This design was run with modified .lib files in place of the original ASAP7 PDK's. Gate delays, capacitances and power were changed (see the excerpt below), so these are not the results of the original ASAP7. The PDK's .lef, .gds and wire RC files are unchanged.

[src/rtl/master_bus_arbiter_pkg.sv]
// master_bus_arbiter_pkg: shared state and owner types for the two-master bus arbiter
package master_bus_arbiter_pkg;
    typedef enum logic [1:0] {IDLE, OWN_A, OWN_B} arb_state_t;
    typedef enum logic {OWNER_A, OWNER_B} owner_t;
endpackage

[src/rtl/bus_timeout_counter.sv]
// bus_timeout_counter: counts unacknowledged ownership cycles and flags expiry (TIMEOUT_CYCLES=0 disables)
module bus_timeout_counter #(
    parameter int TIMEOUT_CYCLES = 255
) (
    input  logic clk,
    input  logic rst_n,
    input  logic clear,
    input  logic enable,
    output logic expired
);
    localparam int CNT_W = (TIMEOUT_CYCLES > 0) ? $clog2(TIMEOUT_CYCLES + 1) : 1;

    logic [CNT_W-1:0] cnt_q, cnt_d;

    assign cnt_d   = clear ? '0 : enable ? cnt_q + CNT_W'(1) : cnt_q;
    assign expired = (TIMEOUT_CYCLES != 0) && enable && (cnt_q == CNT_W'(TIMEOUT_CYCLES - 1));

    always_ff @(posedge clk or negedge rst_n) begin
        if (!rst_n) cnt_q <= '0;
        else        cnt_q <= cnt_d;
    end
endmodule

[src/rtl/master_bus_arbiter.sv]
// master_bus_arbiter: grants the shared bus to master A or B, with ack tracking and hung-transfer timeout.
// Define ARB_ROUND_ROBIN_EN to alternate on contention instead of fixed priority to A.
module master_bus_arbiter
    import master_bus_arbiter_pkg::*;
#(
    parameter int TIMEOUT_CYCLES = 255
) (
    input  logic clk,
    input  logic rst_n,
    input  logic reqA,
    input  logic reqB,
    input  logic busAck,
    output logic useA,
    output logic grantA,
    output logic grantB,
    output logic busValid,
    output logic timeoutErr
);
    arb_state_t state_q, state_d;
    logic       useA_q, useA_d;
    logic       err_q, err_d;
    logic       own, own_req, cnt_en, expired, prefer_b;

    function automatic arb_state_t arbitrate(input logic a, input logic b, input logic pb);
        return (a && (!b || !pb)) ? OWN_A : b ? OWN_B : IDLE;
    endfunction

`ifdef ARB_ROUND_ROBIN_EN
    owner_t last_q, last_d;
    assign last_d   = (state_d == OWN_A) ? OWNER_A : (state_d == OWN_B) ? OWNER_B : last_q;
    assign prefer_b = (last_q == OWNER_A);
    always_ff @(posedge clk or negedge rst_n) begin
        if (!rst_n) last_q <= OWNER_B;
        else        last_q <= last_d;
    end
`else
    assign prefer_b = 1'b0;
`endif

    assign own     = (state_q != IDLE);
    assign own_req = (state_q == OWN_A) ? reqA : reqB;
    assign cnt_en  = own && own_req && !busAck;

    bus_timeout_counter #(.TIMEOUT_CYCLES(TIMEOUT_CYCLES)) u_timeout (
        .clk     (clk),
        .rst_n   (rst_n),
        .clear   (!cnt_en),
        .enable  (cnt_en),
        .expired (expired)
    );

    // An ack completes the transfer even if the owner withdraws in the same cycle.
    always_comb begin
        state_d = state_q;
        err_d   = 1'b0;
        if (!own || busAck) begin
            state_d = arbitrate(reqA, reqB, prefer_b);
        end else if (!own_req || expired) begin
            state_d = IDLE;
            err_d   = expired;
        end
        useA_d = (state_d == OWN_A) ? 1'b1 : (state_d == OWN_B) ? 1'b0 : useA_q;
    end

    always_ff @(posedge clk or negedge rst_n) begin
        if (!rst_n) begin
            state_q <= IDLE;
            useA_q  <= 1'b1;
            err_q   <= 1'b0;
        end else begin
            state_q <= state_d;
            useA_q  <= useA_d;
            err_q   <= err_d;
        end
    end

    assign grantA     = (state_q == OWN_A);
    assign grantB     = (state_q == OWN_B);
    assign useA       = useA_q;
    assign timeoutErr = err_q;
    assign busValid   = (grantA & reqA) | (grantB & reqB);
endmodule

[config.mk]
export PLATFORM = asap7
export DESIGN_NAME = master_bus_arbiter
export DESIGN_NICKNAME = d
export VERILOG_FILES = /design/src/rtl/master_bus_arbiter_pkg.sv /design/src/rtl/bus_timeout_counter.sv /design/src/rtl/master_bus_arbiter.sv
export SDC_FILE = /design/constraint.sdc
export NUM_CORES = 1
export LEC_CHECK = 0
export ABC_AREA = 1
export BC_NLDM_LIB_FILES = /design/modified/asap7sc7p5t_AO_RVT_FF_nldm_211120.lib /design/modified/asap7sc7p5t_INVBUF_RVT_FF_nldm_220122.lib /design/modified/asap7sc7p5t_OA_RVT_FF_nldm_211120.lib /design/modified/asap7sc7p5t_SIMPLE_RVT_FF_nldm_211120.lib /design/modified/asap7sc7p5t_SEQ_RVT_FF_nldm_220123.lib
export BUFFER_PORTS_ARGS = -buffer_cell BUFx4_ASAP7_75t_R
export CAP_MARGIN = 20
export CORE_UTILIZATION = 50
export CORNER = BC
export DETAILED_ROUTE_END_ITERATION = 6
export GPL_ROUTABILITY_DRIVEN = 0
export PLACE_DENSITY = 0.75
export SETUP_SLACK_MARGIN = 5.0
export SKIP_LAST_GASP = 1
export SYNTH_ARGS = -nofsm -noshare
export SYNTH_HDL_FRONTEND = slang
export SYNTH_HIERARCHICAL = 1
export SYNTH_MINIMUM_KEEP_SIZE = 0
export SYNTH_SLANG_ARGS = --single-unit
[constraint.sdc]
# times in ps, capacitances in fF
create_clock -name clk -period 225 [get_ports clk]
set_input_delay 22.5 -clock clk [delete_from_list [all_inputs] [get_ports clk]]
set_output_delay 22.5 -clock clk [all_outputs]
set_load 2 [all_outputs]
[asap7_excerpts/config.mk]
# From asap7/config.mk (excerpt)
# A value set with ?= is a default, which the design's own settings replace.
export DONT_USE_CELLS          = *x1p*_ASAP7* *xp*_ASAP7*
export DONT_USE_CELLS          += SDF* ICG*
export IO_PLACER_H             ?= M4
export IO_PLACER_V             ?= M5
export PLACE_DENSITY ?= 0.60
export MIN_ROUTING_LAYER       ?= M2
export MIN_CLK_ROUTING_LAYER   ?= M4
export MAX_ROUTING_LAYER       ?= M7
[asap7_excerpts/tech.lef]
# From asap7/lef/asap7_tech_1x_201209.lef (excerpt)
LAYER M1
  TYPE ROUTING ;
  DIRECTION VERTICAL ;
  PITCH 0.036 ;
  WIDTH 0.018 ;
END M1
LAYER M2
  TYPE ROUTING ;
  DIRECTION HORIZONTAL ;
  WIDTH 0.018 ;
  PITCH 0.045 0.036 ;
END M2
LAYER M3
  TYPE ROUTING ;
  DIRECTION VERTICAL ;
  PITCH 0.036 ;
  WIDTH 0.018 ;
END M3
LAYER M4
  TYPE ROUTING ;
  DIRECTION HORIZONTAL ;
  PITCH 0.048 ;
  WIDTH 0.024 ;
END M4
LAYER M5
  TYPE ROUTING ;
  DIRECTION VERTICAL ;
  PITCH 0.048 ;
  WIDTH 0.024 ;
END M5
LAYER M6
  TYPE ROUTING ;
  DIRECTION HORIZONTAL ;
  PITCH 0.064 ;
  WIDTH 0.032 ;
END M6
LAYER M7
  TYPE ROUTING ;
  DIRECTION VERTICAL ;
  PITCH 0.064 ;
  WIDTH 0.032 ;
  TYPE ROUTING ;
  DIRECTION VERTICAL ;
END M7
# From asap7/lef/asap7sc7p5t_28_R_1x_220121a.lef (excerpt)
SITE asap7sc7p5t
  CLASS CORE ;
  SIZE 0.054 BY 0.270 ;
END asap7sc7p5t
[asap7_excerpts/setRC.tcl]
# From asap7/setRC.tcl (excerpt)
# kohm/um and fF/um, for estimates until the routed wires are extracted.
set_layer_rc -layer M2 -resistance 4.62311E-02 -capacitance 1.84542E-01
set_layer_rc -layer M3 -resistance 3.63251E-02 -capacitance 1.53955E-01
set_layer_rc -layer M4 -resistance 2.03083E-02 -capacitance 1.89434E-01
set_layer_rc -layer M5 -resistance 1.93005E-02 -capacitance 1.71593E-01
set_layer_rc -layer M6 -resistance 1.18619E-02 -capacitance 1.76146E-01
set_layer_rc -layer M7 -resistance 1.25311E-02 -capacitance 1.47030E-01
set_wire_rc -signal -resistance 3.23151E-02 -capacitance 1.73323E-01
set_wire_rc -clock -resistance 5.13971E-02 -capacitance 1.44549E-01
[asap7_excerpts/modified/cells.lib]
/* modified .lib: these are not the original PDK's values */
/* Excerpt of the modified library that the flow read. It holds, for a selection of cell families,
   the type with the most total area after synthesis of run 1. Some cells of the worst setup path
   after layout of run 1 are included. Delay tables are given for some arcs of that path, cut to the
   rows and columns near its slews and loads. Of an arc's conditions, only those that set its delay
   on the path are kept. Further tables are examples, with their first few index points only. All
   files have the units and conditions of the first. Other cells, attributes and tables are omitted.
   */
/* /design/modified/asap7sc7p5t_AO_RVT_FF_nldm_211120.lib (modified) */
library (asap7sc7p5t_AO_RVT_FF_nldm_211120) {
  delay_model : table_lookup;
  capacitive_load_unit (1,ff);
  leakage_power_unit : "1pW";
  time_unit : "1ps";
  voltage_unit : "1V";
  nom_voltage : 0.77;
  lu_table_template (delay_template_7x7_x1) {
    variable_1 : input_net_transition;
    variable_2 : total_output_net_capacitance;
  }
  cell (AO21x2_ASAP7_75t_R) {
    area : 0.10206;
    pin (Y) {
      direction : output;
      function : "(A1 * A2) + (B)";
      timing () {
        related_pin : "A2";
        timing_sense : positive_unate;
        timing_type : combinational;
        cell_fall (delay_template_7x7_x1) {
          index_1 ("20, 40");
          index_2 ("2.88, 5.76");
          values ( \
            "23.7822, 27.9209", \
            "28.6929, 32.9313" \
          );
        }
      }
    }
    pin (A1) {
      direction : input;
      capacitance : 0.768347;
    }
    pin (A2) {
      direction : input;
      capacitance : 0.788092;
    }
    pin (B) {
      direction : input;
      capacitance : 0.788406;
    }
  }
  cell (AO22x1_ASAP7_75t_R) {
    area : 0.13122;
    leakage_power () {
      value : 84.8156;
    }
    pin (Y) {
      direction : output;
      function : "(A1 * A2) + (B1 * B2)";
    }
    pin (A1) {
      direction : input;
      capacitance : 0.51475;
    }
    pin (A2) {
      direction : input;
      capacitance : 0.559355;
    }
    pin (B1) {
      direction : input;
      capacitance : 0.544963;
    }
    pin (B2) {
      direction : input;
      capacitance : 0.578;
    }
  }
}
/* /design/modified/asap7sc7p5t_INVBUF_RVT_FF_nldm_220122.lib (modified) */
library (asap7sc7p5t_INVBUF_RVT_FF_nldm_211120) {
  lu_table_template (delay_template_7x7_x1) {
    variable_1 : input_net_transition;
    variable_2 : total_output_net_capacitance;
  }
  cell (INVx1_ASAP7_75t_R) {
    area : 0.04374;
    leakage_power () {
      value : 29.6807;
    }
    pin (Y) {
      direction : output;
      function : "!A";
      timing () {
        related_pin : "A";
        timing_sense : negative_unate;
        timing_type : combinational;
        cell_fall (delay_template_7x7_x1) {
          index_1 ("5, 10");
          index_2 ("2.88, 5.76");
          values ( \
            "10.3131, 17.3832", \
            "12.0519, 19.0531" \
          );
        }
      }
    }
    pin (A) {
      direction : input;
      capacitance : 0.683716;
    }
  }
}
/* /design/modified/asap7sc7p5t_OA_RVT_FF_nldm_211120.lib (modified) */
library (asap7sc7p5t_OA_RVT_FF_nldm_211120) {
  lu_table_template (delay_template_7x7_x1) {
    variable_1 : input_net_transition;
    variable_2 : total_output_net_capacitance;
  }
  power_lut_template (power_template_7x7_x1) {
    variable_1 : input_transition_time;
    variable_2 : total_output_net_capacitance;
  }
  cell (OA21x2_ASAP7_75t_R) {
    area : 0.10206;
    pin (Y) {
      direction : output;
      function : "(A1 * B) + (A2 * B)";
      timing () {
        related_pin : "A1";
        timing_sense : positive_unate;
        timing_type : combinational;
        cell_rise (delay_template_7x7_x1) {
          index_1 ("10, 20");
          index_2 ("1.44, 2.88");
          values ( \
            "11.0429, 12.6774", \
            "12.8522, 14.4698" \
          );
        }
      }
    }
    pin (A1) {
      direction : input;
      capacitance : 0.698743;
    }
    pin (A2) {
      direction : input;
      capacitance : 0.732794;
    }
    pin (B) {
      direction : input;
      capacitance : 0.719043;
    }
  }
  cell (OAI21x1_ASAP7_75t_R) {
    area : 0.11664;
    leakage_power () {
      value : 131.867;
    }
    pin (Y) {
      direction : output;
      function : "(!A1 * !A2) + (!B)";
      internal_power () {
        related_pin : "B";
        when : "(!A1 * A2)";
        rise_power (power_template_7x7_x1) {
          index_1 ("5, 10, 20");
          index_2 ("0.72, 1.44");
          values ( \
            "0.63663, 0.64894", \
            "0.621882, 0.62931", \
            "0.622058, 0.627695" \
          );
        }
      }
    }
    pin (A1) {
      direction : input;
      capacitance : 1.40031;
    }
    pin (A2) {
      direction : input;
      capacitance : 1.21918;
    }
    pin (B) {
      direction : input;
      capacitance : 1.55815;
    }
  }
}
/* /design/modified/asap7sc7p5t_SIMPLE_RVT_FF_nldm_211120.lib (modified) */
library (asap7sc7p5t_SIMPLE_RVT_FF_nldm_250407) {
  lu_table_template (delay_template_7x7) {
    variable_1 : input_net_transition;
    variable_2 : total_output_net_capacitance;
  }
  power_lut_template (power_template_7x7) {
    variable_1 : input_transition_time;
    variable_2 : total_output_net_capacitance;
  }
  cell (AND2x2_ASAP7_75t_R) {
    area : 0.08748;
    cell_leakage_power : 134.343;
    leakage_power () {
      value : 134.343;
    }
    pin (Y) {
      direction : output;
      function : "(A * B)";
    }
    pin (A) {
      direction : input;
      capacitance : 0.786083;
    }
    pin (B) {
      direction : input;
      capacitance : 0.802045;
    }
  }
  cell (AND2x4_ASAP7_75t_R) {
    area : 0.1458;
    pin (Y) {
      direction : output;
      function : "(A * B)";
      timing () {
        related_pin : "A";
        timing_sense : positive_unate;
        timing_type : combinational;
        cell_rise (delay_template_7x7) {
          index_1 ("10, 20");
          index_2 ("5.76, 11.52");
          values ( \
            "16.3985, 20.4111", \
            "17.9947, 22.0362" \
          );
        }
      }
    }
    pin (A) {
      direction : input;
      capacitance : 1.56832;
    }
    pin (B) {
      direction : input;
      capacitance : 1.51135;
    }
  }
  cell (MAJx2_ASAP7_75t_R) {
    area : 0.13122;
    cell_leakage_power : 161.507;
    leakage_power () {
      value : 161.507;
    }
    pin (Y) {
      direction : output;
      function : "(A * B) + (A * C) + (B * C)";
      timing () {
        related_pin : "A";
        timing_sense : positive_unate;
        timing_type : combinational;
        when : "(!B * C)";
        cell_rise (delay_template_7x7) {
          index_1 ("5, 10");
          index_2 ("1.44, 2.88");
          values ( \
            "10.3824, 11.9887", \
            "11.2847, 12.8886" \
          );
        }
      }
    }
    pin (A) {
      direction : input;
      capacitance : 0.719497;
    }
    pin (B) {
      direction : input;
      capacitance : 1.36326;
    }
    pin (C) {
      direction : input;
      capacitance : 1.174;
    }
  }
  cell (NAND2x1_ASAP7_75t_R) {
    area : 0.08748;
    cell_leakage_power : 70.8321;
    leakage_power () {
      value : 70.8321;
    }
    pin (Y) {
      direction : output;
      function : "(!A) + (!B)";
      timing () {
        related_pin : "B";
        timing_sense : negative_unate;
        timing_type : combinational;
        cell_fall (delay_template_7x7) {
          index_1 ("10, 20");
          index_2 ("0.72, 1.44, 2.88");
          values ( \
            "4.10164, 5.31092, 7.30382", \
            "4.96747, 6.57272, 9.12371" \
          );
        }
      }
      internal_power () {
        related_pin : "B";
        rise_power (power_template_7x7) {
          index_1 ("5, 10, 20");
          index_2 ("0.72, 1.44");
          values ( \
            "0.398848, 0.436069", \
            "0.363773, 0.396066", \
            "0.351373, 0.370692" \
          );
        }
      }
    }
    pin (A) {
      direction : input;
      capacitance : 1.54294;
    }
    pin (B) {
      direction : input;
      capacitance : 1.54519;
    }
  }
  cell (NOR2x1_ASAP7_75t_R) {
    area : 0.08748;
    cell_leakage_power : 37.6158;
    leakage_power () {
      value : 37.6158;
    }
    pin (Y) {
      direction : output;
      function : "(!A * !B)";
      timing () {
        related_pin : "B";
        timing_sense : negative_unate;
        timing_type : combinational;
        cell_rise (delay_template_7x7) {
          index_1 ("10, 20");
          index_2 ("0.72, 1.44");
          values ( \
            "7.13023, 9.1472", \
            "8.84519, 11.5454" \
          );
        }
      }
    }
    pin (A) {
      direction : input;
      capacitance : 1.34001;
    }
    pin (B) {
      direction : input;
      capacitance : 1.35815;
    }
  }
  cell (OR2x6_ASAP7_75t_R) {
    area : 0.17496;
    cell_leakage_power : 219.887;
    leakage_power () {
      value : 219.887;
    }
    pin (Y) {
      direction : output;
      function : "(A) + (B)";
    }
    pin (A) {
      direction : input;
      capacitance : 1.32442;
    }
    pin (B) {
      direction : input;
      capacitance : 1.31877;
    }
  }
  cell (OR5x1_ASAP7_75t_R) {
    area : 0.11664;
    pin (Y) {
      direction : output;
      function : "(A) + (B) + (C) + (D) + (E)";
      timing () {
        related_pin : "B";
        timing_sense : positive_unate;
        timing_type : combinational;
        cell_fall (delay_template_7x7) {
          index_1 ("5, 10");
          index_2 ("1.44, 2.88");
          values ( \
            "21.8668, 25.5194", \
            "22.5394, 26.1988" \
          );
        }
      }
    }
    pin (A) {
      direction : input;
      capacitance : 0.675135;
    }
    pin (B) {
      direction : input;
      capacitance : 0.621749;
    }
    pin (C) {
      direction : input;
      capacitance : 0.619364;
    }
    pin (D) {
      direction : input;
      capacitance : 0.619847;
    }
    pin (E) {
      direction : input;
      capacitance : 0.668362;
    }
  }
  cell (TIEHIx1_ASAP7_75t_R) {
    area : 0.04374;
    cell_leakage_power : 0.639986;
    leakage_power () {
      value : 0.639986;
    }
    pin (H) {
      direction : output;
      function : "1";
    }
  }
}
/* /design/modified/asap7sc7p5t_SEQ_RVT_FF_nldm_220123.lib (modified) */
library (asap7sc7p5t_SEQ_RVT_FF_nldm_220123) {
  lu_table_template (delay_template_7x7) {
    variable_1 : input_net_transition;
    variable_2 : total_output_net_capacitance;
  }
  power_lut_template (passive_power_template_7x1) {
    variable_1 : input_transition_time;
  }
  cell (DFFASRHQNx1_ASAP7_75t_R) {
    area : 0.37908;
    leakage_power () {
      value : 135.376;
    }
    pin (QN) {
      direction : output;
      function : "IQN";
      timing () {
        related_pin : "CLK";
        timing_sense : non_unate;
        timing_type : rising_edge;
        cell_fall (delay_template_7x7) {
          index_1 ("10, 20");
          index_2 ("2.88, 5.76");
          values ( \
            "45.3968, 54.4494", \
            "48.0332, 57.0862" \
          );
        }
      }
    }
    pin (CLK) {
      direction : input;
      capacitance : 0.649066;
      internal_power () {
        when : "(!D * !RESETN * !SETN * !QN)";
        rise_power (passive_power_template_7x1) {
          index_1 ("5, 10, 20");
          values ( \
            "0.518475, 0.510973, 0.503707" \
          );
        }
      }
    }
    pin (D) {
      direction : input;
      capacitance : 0.804223;
    }
    pin (RESETN) {
      direction : input;
      capacitance : 1.03575;
    }
    pin (SETN) {
      direction : input;
      capacitance : 1.50215;
    }
    ff (IQN,IQNN) {
      clear : "!SETN";
      clocked_on : "CLK";
      next_state : "!D";
      preset : "!RESETN";
    }
  }
}
Results with the modified .lib:
## Word level (Yosys, flattened, before mapping)

Cells that the tools add are included.

| cells by class | value |
|---|---|
| add/subtract/negate cells | 1 |
| multiply operators | 0 |
| divide/modulo/power cells | 0 |
| order comparisons | 0 |
| equality and inequality tests | 5 |
| shift operators | 0 |
| multiplexer cells | 10 |
| bitwise operators | 3 |
| reductions and logical operators | 10 |

Operators with widths:

| kind | number |
|---|---|
| $add A8 B1 Y8 const B | 1 |
| $eq A8 B8 Y1 const B | 1 |
| $mux W2 | 4 |
| $mux W8 | 1 |
| $mux W1 | 5 |
| $eq A2 B1 Y1 const B | 2 |
| $eq A2 B2 Y1 const B | 2 |
| $reduce_bool A2 Y1 | 2 |
| $logic_and A1 B1 Y1 | 3 |
| $logic_not A1 Y1 | 3 |
| $and A1 B1 Y1 | 2 |
| $logic_or A1 B1 Y1 | 2 |
| $or A1 B1 Y1 | 1 |

| word-level totals | value |
|---|---|
| flip-flop bits (word level) | 12 |
| bits in latches | 0 |
| memory bits (writable) | 0 |
| bits in read-only memories | 0 |
| input port bits | 5 |
| output and inout bits | 5 |
| word-level logic and storage cells | 33 |
| memories kept | 0 |

## Longest topological paths before layout

Gate-level depths: netlist of run 1.

| logic depth | value |
|---|---|
| word-level depth | 11 |
| mapped depth | 11 |
| gate-level depth less buffers | 11 |

## Hierarchy

Netlist of run 1, hierarchy kept.

Modules (own cells, without submodules):

| module | times used | cells each | area each (µm²) |
|---|---|---|---|
| bus_timeout_counter | 1 | 43 | 6.751 |
| master_bus_arbiter | 1 | 33 | 3.893 |

## Worst setup path after synthesis of run 1

No wires, ideal clock.

| timing | value |
|---|---|
| kind | reg2reg |
| from | register state_q[1] |
| to | register useA_q (netlist: useA) |
| data arrival time | 186.9 ps |
| setup slack | 24.5 ps |
| stages on the path, launching flop included | 11 |
| buffers on the path | 0 |
| cells stage by stage | DFFASRHQNx1 AO21x2 INVx1 AND2x4 NAND2x1 OR5x1 NOR2x1 INVx1 NAND2x1 OA21x2 MAJx2 |

| on the way | value |
|---|---|
| word-level cells in the longest chain between the ends | 10 |
| elaborated cells between the ends (all ways) | 16 |
| classes of those cells | eq/ne (3); mux (4); reduce/logical (9) |

RTL lines:

| element | line | RTL |
|---|---|---|
| start: declaration | master_bus_arbiter.sv:19 | `arb_state_t state_q, state_d;` |
| start signal: assignment | master_bus_arbiter.sv:71 | `state_q <= state_d;` |
| $eq A2 B1 Y1 | master_bus_arbiter.sv:41 | `assign own_req = (state_q == OWN_A) ? reqA : reqB;` |
| $mux W1 | master_bus_arbiter.sv:41 |  |
| $logic_and A1 B1 Y1 * (2 in series) | master_bus_arbiter.sv:42 | `assign cnt_en = own && own_req && !busAck;` |
| via cnt_en | master_bus_arbiter.sv:22 | `logic own, own_req, cnt_en, expired, prefer_b;` |
| $logic_and A1 B1 Y1 * | bus_timeout_counter.sv:16 | `assign expired = (TIMEOUT_CYCLES != 0) && enable && (cnt_q == CNT_W'(TIMEOUT_CYCLES - 1));` |
| via expired | master_bus_arbiter.sv:22 |  |
| $logic_or A1 B1 Y1 * | master_bus_arbiter.sv:58 | `end else if (!own_req \|\| expired) begin` |
| $mux W2 * | master_bus_arbiter.sv:58 |  |
| $mux W2 * | master_bus_arbiter.sv:56 | `if (!own \|\| busAck) begin` |
| $eq A2 B1 Y1 / $eq A2 B2 Y1 (equally long branches) | master_bus_arbiter.sv:62 | `useA_d = (state_d == OWN_A) ? 1'b1 : (state_d == OWN_B) ? 1'b0 : useA_q;` |
| $mux W1 / $reduce_bool A2 Y1 (equally long branches) | - |  |
| end signal: assignment | master_bus_arbiter.sv:72 | `useA_q <= useA_d;` |
| end: declaration | master_bus_arbiter.sv:20 | `logic useA_q, useA_d;` |

The timed path passes the listed nets; every way through them passes the cells marked *.
A chain may end at the register's enable or synchronous reset.

## Worst setup path after layout of run 1

| timing | value |
|---|---|
| from | register state_q[0] |
| to | register useA_q (netlist: useA) |

The elaborated chain is that of the path after synthesis.

## The excerpt's cells in the synthesized netlist of run 1

Instances and area:

| cell | number | total area (µm²) |
|---|---|---|
| DFFASRHQNx1 | 12 | 4.549 |
| NAND2x1 | 11 | 0.962 |
| OAI21x1 | 7 | 0.816 |
| NOR2x1 | 8 | 0.700 |
| OA21x2 | 4 | 0.408 |
| INVx1 | 9 | 0.394 |
| OR2x6 | 2 | 0.350 |
| AND2x2 | 2 | 0.175 |
| AND2x4 | 1 | 0.146 |
| AO22x1 | 1 | 0.131 |
| MAJx2 | 1 | 0.131 |
| OR5x1 | 1 | 0.117 |
| AO21x2 | 1 | 0.102 |
| TIEHIx1 | 2 | 0.087 |
| other types (11) | 14 | 1.575 |
| total | 76 | 10.643 |

## Slew, load and delay along the final worst setup path of run 1

With extracted wires. A load is pins plus wire; the timer also models wire resistance, so a delay can differ from the table's value at that load.

| launch | value |
|---|---|
| kind | reg2reg |
| launch clock arrival | 18.8 ps |

Arc by arc:

| cell | arc | transitions | wire delay to the input (ps) | slew at the input (ps) | load capacitance (fF) | cell delay (ps) |
|---|---|---|---|---|---|---|
| DFFASRHQNx1 | CLK to QN | rise to fall | 0.0 | 11.1 | 4.38 | 50.3 |
| AO21x2 | A2 to Y | fall to fall | 0.3 | 33.7 | 5.50 | 30.6 |
| INVx1 | A to Y | fall to rise | 0.7 | 19.5 | 1.61 | 12.6 |
| AND2x4 | A to Y | rise to rise | 0.1 | 15.6 | 8.27 | 18.7 |
| NAND2x1 | B to Y | rise to fall | 0.7 | 16.1 | 0.71 | 4.6 |
| OR5x1 | B to Y | fall to fall | 0.1 | 6.6 | 1.48 | 22.1 |
| NOR2x1 | B to Y | fall to rise | 0.1 | 11.3 | 0.71 | 7.3 |
| INVx1 | A to Y | rise to fall | 0.0 | 8.8 | 3.17 | 12.1 |
| NAND2x1 | A to Y | fall to rise | 0.3 | 19.3 | 2.09 | 10.7 |
| OA21x2 | A1 to Y | rise to rise | 0.2 | 12.9 | 1.77 | 11.8 |
| MAJx2 | A to Y | rise to rise | 0.3 | 6.4 | 0.90 | 10.0 |

| at the end point | value |
|---|---|
| data arrival time | 212.6 ps |
| required time | 232.4 ps |
| setup slack | 19.9 ps |

Results with the modified .lib:
==> key figures, run 1 <==
Flow run
  • Maxcap violations: 0

Timing
  • Slew headroom: 0.869
  • Worst Hold Slack: around 4.4 ps
  • RSZ-0062 raised after global routing: false
  • Final hold vios: 0
  • Setup TNS: 0 ps
  • Post-route setup slack: 19.9 ps
  • Layout Skew: ~1.2 ps
  • Least-Margin Pin Slew: 41.9 ps
  • Max Clock Freq: 4870 MHz
  • Max-slew violations: 0
  • Fin crit share: 0.912
  • Final setup fails: 0
  • Min Tclk post-route: 205 ps

Global routing
  • Largest net degree at the start of global routing: 13
  • Via count of the first global-routing pass: 679
  • First-pass GRT wire length: 265 um
  • Grt ovf: 0
  • Overall Global Routing Usage: 0.0503

Cells and area
  • Nets: about 110
  • Layout cell share with drive strength beyond 1: 0.350
  • Area growth syn-to-layout: 25.1%
  • Antenna cells: 0
  • Fillers: 105

Yosys
  • Sequential-to-total area share from yosys stat: 0.427
  • Mean post-synth cell area: 0.140 sq um
  • Synth cell types: 25
  • Yosys warning total: 33
  • Synth async-reset ratio: 1.00
  • Mapped Area: 10.6 sq um
  • Syn Inst Count: 76
  • Flops & latches, synth: 12
  • Top_reg_cell synth: DFFASRHQNx1

Power and ir drop
  • P_leak: 6.73 nW
  • Cell Pwr Density: 14,300 nW/um^2
  • Maximum VDD drop: around 4.5 mV

Die
  • Die ar.: 43.7 sq um
  • Die Wd: 6.61 um
  • Die Y: between 6 and 7 um
  • Core area: 19.6 sq um
  • FP Rows: 16
  • Initial core utilization: 0.543
  • IO Pins: 10

Critical path
  • Crit path max fanout: 5
  • R2R Setup Slk: 20 ps
  • Setup crit end kind: flop
  • Worst EP arrival: ~210 ps
  • Setup CP Type: reg2reg
  • Required time of the critical path: 232 ps
  • Critical path startpoint category: flop

Place
  • Setup slack at placement: 22.5 ps
  • I/O Buffers: 9
  • HPWL after DPL: about 120 um

Clock network
  • Number of H-tree levels: 1
  • Clock latency on the worst-skew pair: about 19 ps
  • Worst-path clk slew: around 11 ps
  • Hold buffers post-CTS: 1
  • Post-CTS Setup Inserts: 0
  • Clk root buf: BUFx2
  • TritonCTS clock tree: built
  • Num CTS Buffers: 3
  • CTS max path bufs: 2
  • # clock sinks: 12
  • CTS resizes: 0

Detailed routing
  • Drt via density: 5.20
  • Routed M4 length: around 9 um
  • Via count: 687
  • ANT nets after route: 0
  • DRC errors left: 0
  • DR WL/cell: 1.14 um
  • Final WL: ~150 um
  • M2 Wirelength: 54 um
  • DRT Pass-1 Iters: 2
  • Initial drt markers: 4
  • M3 Wirelength: 76 um

Worst hold path
  • Hold crit path type: in2async

Status
  • Status: complete, no violations
==> registers in the layout (all words and copies together) (netlist names) <==
signal and flops:
u_timeout/cnt_q 8, state_q 2, timeoutErr 1, useA 1
==> power by group <==
| part | internal [W] | switching (W) |
|---|---|---|
| Sequential | 0.0000822 | 0.00000258 |
| Clock | 0.0000196 | 0.0000302 |
| Combinational | 0.0000251 | 0.0000302 |
==> cells in the final DEF, fill, tap and decap left out, drive strengths merged, types with 2 or more instances in the layout <==
cell type | synthesis | routed
BUF | 0 | 14
NOR2 | 10 | 10
AND2 | 3 | 3
DFFASRHQN | 12 | 12
INV | 14 | 14
AO21 | 2 | 2
NAND2 | 11 | 11
TIEHI | 2 | 12
OR2 | 3 | 3
OAI21 | 7 | 7
OA21 | 4 | 4
==> routing by layer <==
layer | share of wire | up-vias | track usage
M7 | 0 | - | 0
M1 | - | 272 | -
M4 | 0.060 | 14 | 0.0157
M5 | 0.066 | 0 | 0.0371
M3 | 0.50 | 26 | 0.107
M6 | 0 | 0 | 0
M2 | 0.36 | 375 | 0.0865
==> through the flow <==
step / util / cells / total power [W] / instance area, sq um
final: 0.679 / 132 / 0.000190 / 13.3
after global routing: 0.679 / 132 / 0.000196 / 13.3
after CTS: 0.679 / 132 / 0.000191 / 13.3
after detailed placement: 0.664 / 128 / 0.000142 / 13.0
after global placement: 0.664 / 128 / 0.000141 / 13.0
after floorplan: - / 86 / 0.000126 / 11.1
==> final timing paths <==
path                               startpoint                  to  cells after the start
hold / removal                          rst_n  u_timeout/cnt_q[0]                      2
min in group clk                         reqA          state_q[0]                      3
hold reg to reg            u_timeout/cnt_q[5]  u_timeout/cnt_q[5]                      2
setup reg to reg                   state_q[0]                useA                     10
max in group asynchronous               rst_n                useA                      2
setup / recovery                   state_q[0]                useA                     10
==> critical path, stage by stage (launching register included) <==
cell	delay [ps]
DFFASRHQNx1	50
AO21x2	31
INVx1	13
AND2x4	19
NAND2x1	5
OR5x1	22
NOR2x1	7
INVx1	12
NAND2x1	11
OA21x2	12
MAJx2	10
==> Yosys cell counts, types with 2 or more instances <==
| master | count | area [sq um] |
|---|---|---|
| INVx2 | 3 | 0.175 |
| AND2x2 | 2 | 0.175 |
| INVx1 | 9 | 0.394 |
| DFFASRHQNx1 | 12 | 4.55 |
| NOR2x1 | 8 | 0.700 |
| NOR2x2 | 2 | 0.292 |
| OAI21x1 | 7 | 0.816 |
| TIEHIx1 | 2 | 0.0875 |
| NAND2x1 | 11 | 0.962 |
| OA21x2 | 4 | 0.408 |
| OR2x6 | 2 | 0.350 |
==> layout make-up <==
cell class              instances  area (sq um)  share of cell area
repair buffers                 11          1.08              0.0811
inverters                      14         0.729              0.0548
tie cells                      12         0.525              0.0394
clock buffers                   3         0.219              0.0164
well taps                      32         0.933              0.0701
flip-flops and latches         12          4.55               0.342
multi-input cells              48          5.28               0.396
==> kinds of logic (layout without fill, tap and decap cells) <==
family / count (synthesis) / in the layout / share of synthesized area
other cells: 2 / 12 / 0.00822
compound gates: 16 / 16 / 0.167
flops: 12 / 12 / 0.427
fa+ha+maj: 1 / 1 / 0.0123
buf+inv: 14 / 28 / 0.0685
simple gates: 31 / 31 / 0.316
Note: power is estimated with default switching activity, not from simulation.
==> run 2, diff against run 1 <==
- BUFFER_PORTS_ARGS: -buffer_cell BUFx4_ASAP7_75t_R -> -buffer_cell BUFx2_ASAP7_75t_R
Results with the modified .lib:
==> run 2 against run 1 <==
  * Critical endpoint unchanged
  * Largest power group unchanged
  * Via count shrank 1.5%
  * Critical path depth is the same
  * Sequential cell count unchanged
  * Die area unchanged
  * Maximum frequency shrank 0.70%
  * Global-route usage grew 0.38 points
  * First-iteration DRC count rose to 11 times the previous value
  * Sequential share of layout area grew 0.53 points
  * Highest routed layer unchanged
==> key figures, run 2 (same netlist as run 1, synthesis figures left out) <==
Critical path
  • Cell family with most CP delay: simple AND/OR/NAND/NOR gates
  • Slowest CP cell: DFFASRHQNx1
  • Critical path, cell by cell: AO21x2 -> INVx1 -> AND2x4 -> NAND2x1 -> OR5x1 -> NOR2x1 -> INVx1 -> NAND2x1 -> OA21x2 -> MAJx2
  • CP peak stage delay: 51 ps (about the same)
  • CP Buf/Inv Count: 2 (unchanged)
  • Critical path startpoint category: flop
  • Required time of the critical path: 232 ps (about the same)
  • Setup CP Type: reg2reg
  • Worst EP arrival: 214 ps (about the same)
  • Crit path max fanout: 5 (unchanged)
  • Setup crit end kind: flop

Global routing
  • Via count of the first global-routing pass: 702 (+3.4%)
  • Grt ovf: 0 (unchanged)
  • Overall Global Routing Usage: 0.0541 (+0.00379)
  • Largest net degree at the start of global routing: 13 (unchanged)
  • First-pass GRT wire length: 292 um (+10%)

Cells and area
  • Regs by FF count: u_timeout/cnt_q (8), state_q (2)
  • Fillers: 111 (+5.7%)
  • Commonest non-fill, non-tap cell in the layout: BUFx2
  • Reg area: 4.55 sq um (unchanged)
  • Layout cell share with drive strength beyond 1: 0.356 (+0.00644)
  • Area growth syn-to-layout: 23.2%
  • Multi-input logic area: 5.28 sq um (unchanged)
  • Most frequent cells in the layout: BUFx2, DFFASRHQNx1, TIEHIx1
  • Antenna cells: 0 (unchanged)
  • Biggest register: u_timeout/cnt_q
  • Largest register FFs: 8 (unchanged)
  • Nets: 107 (unchanged)

Place
  • Setup slack at placement: 22.5 ps (+0.0161 ps)
  • I/O Buffers: 9 (unchanged)
  • HPWL after DPL: 135 um (+8.9%)

Detailed routing
  • DRC errors left: 0 (unchanged)
  • DR WL/cell: 1.22 um (+6.5%)
  • DRT Pass-1 Iters: 3 (+1)
  • Initial drt markers: 45 (+41)
  • Final WL: 162 um (+7.3%)
  • Drt via density: 5.09 (-2.2%)
  • ANT nets after route: 0 (unchanged)
  • Via count: 677 (-1.5%)

Clock network
  • CTS max path bufs: 2 (unchanged)
  • TritonCTS clock tree: built
  • Post-CTS Setup Inserts: 0 (unchanged)
  • Clock latency on the worst-skew pair: 19 ps (about the same)
  • Worst-path clk slew: 12 ps (about the same)
  • Num CTS Buffers: 3 (unchanged)
  • # clock sinks: 12 (unchanged)
  • Number of H-tree levels: 1 (unchanged)
  • Hold buffers post-CTS: 1 (unchanged)
  • Clk root buf: BUFx2
  • CTS resizes: 0 (unchanged)

Timing
  • Layout Skew: 1.59 ps (+0.347 ps)
  • Final hold vios: 0 (unchanged)
  • Post-route setup slack: 18.4 ps (-1.44 ps)
  • Max Clock Freq: 4840 MHz (-0.70%)
  • Least-Margin Pin Slew: 41.6 ps (-0.250 ps)
  • Max-slew violations: 0 (unchanged)
  • Fin crit share: 0.918 (+0.00640)
  • Slew headroom: 0.870 (about the same)
  • RSZ-0062 raised after global routing: false
  • Final setup fails: 0 (unchanged)
  • Min Tclk post-route: 207 ps (+1.44 ps)
  • Setup TNS: 0 ps (unchanged)

Die
  • Die ar.: 43.7 sq um (unchanged)
  • Die Wd: 6.61 um (unchanged)
  • Die Y: 6.61 um (unchanged)
  • FP Rows: 16 (unchanged)
  • Core area: 19.6 sq um (unchanged)
  • Initial core utilization: 0.543 (unchanged)
  • IO Pins: 10 (unchanged)

Power and ir drop
  • Maximum VDD drop: 3.76 mV (-17%)
  • Cell Pwr Density: 14,600 nW/um^2 (+2.6%)
  • P_leak: 6.38 nW (-5.2%)

Worst hold path
  • Hold crit path type: in2async

Flow run
  • Maxcap violations: 0 (unchanged)

Status
  • Status: complete, no violations
==> run 2: cell count changes in the layout (fill, tap and decap cells not counted) <==
cell	previous run	this run
BUFx2	4	13
BUFx4	9	0
INVx2	3	4
==> run 2: cell type report <==
class                   instances  area share
multi-input cells              48       0.403
tie cells                      12      0.0400
clock buffers                   3      0.0167
flip-flops and latches         12       0.347
well taps                      32      0.0712
inverters                      14      0.0556
repair buffers                 11      0.0623
clock inverters                 1     0.00445
==> run 2: worst paths after layout <==
kind | slack, ps | to | startpoint | depth (start not counted)
setup / recovery | 18 | useA | state_q[0] | 10
hold / removal | 5 | u_timeout/cnt_q[3] | rst_n | 2
setup reg to reg | 18 | useA | state_q[0] | 10
hold reg to reg | 42 | u_timeout/cnt_q[5] | u_timeout/cnt_q[5] | 2
max in group asynchronous | 198 | useA | rst_n | 2
min in group clk | 11 | state_q[0] | reqA | 3
==> run 2: report_power, final <==
part           internal [W]  total [W]  switching, W
logic             0.0000215  0.0000521     0.0000306
clock network     0.0000213  0.0000549     0.0000336
registers         0.0000821  0.0000848    0.00000263
==> run 2: through the flow <==
stage | instances | total power [W] | cell area (sq um) | util | hold WS [ps]
after floorplan | 86 | 0.000126 | 11.1 | - | -1.74
final | 133 | 0.000192 | 13.1 | 0.669 | 4.56
after global routing | 133 | 0.000198 | 13.1 | 0.669 | 4.08
after detailed placement | 128 | 0.000138 | 12.8 | 0.651 | 24.7
after CTS | 133 | 0.000192 | 13.1 | 0.669 | 5.13
after global placement | 128 | 0.000138 | 12.8 | 0.651 | 24.7
==> run 2: metal layers <==
layer  track usage  routed length (um)
M2           0.106                  54
M3           0.111                  86
M4          0.0235                  13
M5          0.0241                   7
M6               0                   0
M7               0                   0
==> run 2: worst reg2reg max path, stage delays in order, from the launching register on <==
cell and delay [ps]:
DFFASRHQNx1 51, AO21x2 31, INVx1 13, AND2x4 19
NAND2x1 5, OR5x1 22, NOR2x1 8, INVx1 12
NAND2x1 11, OA21x2 12, MAJx2 10
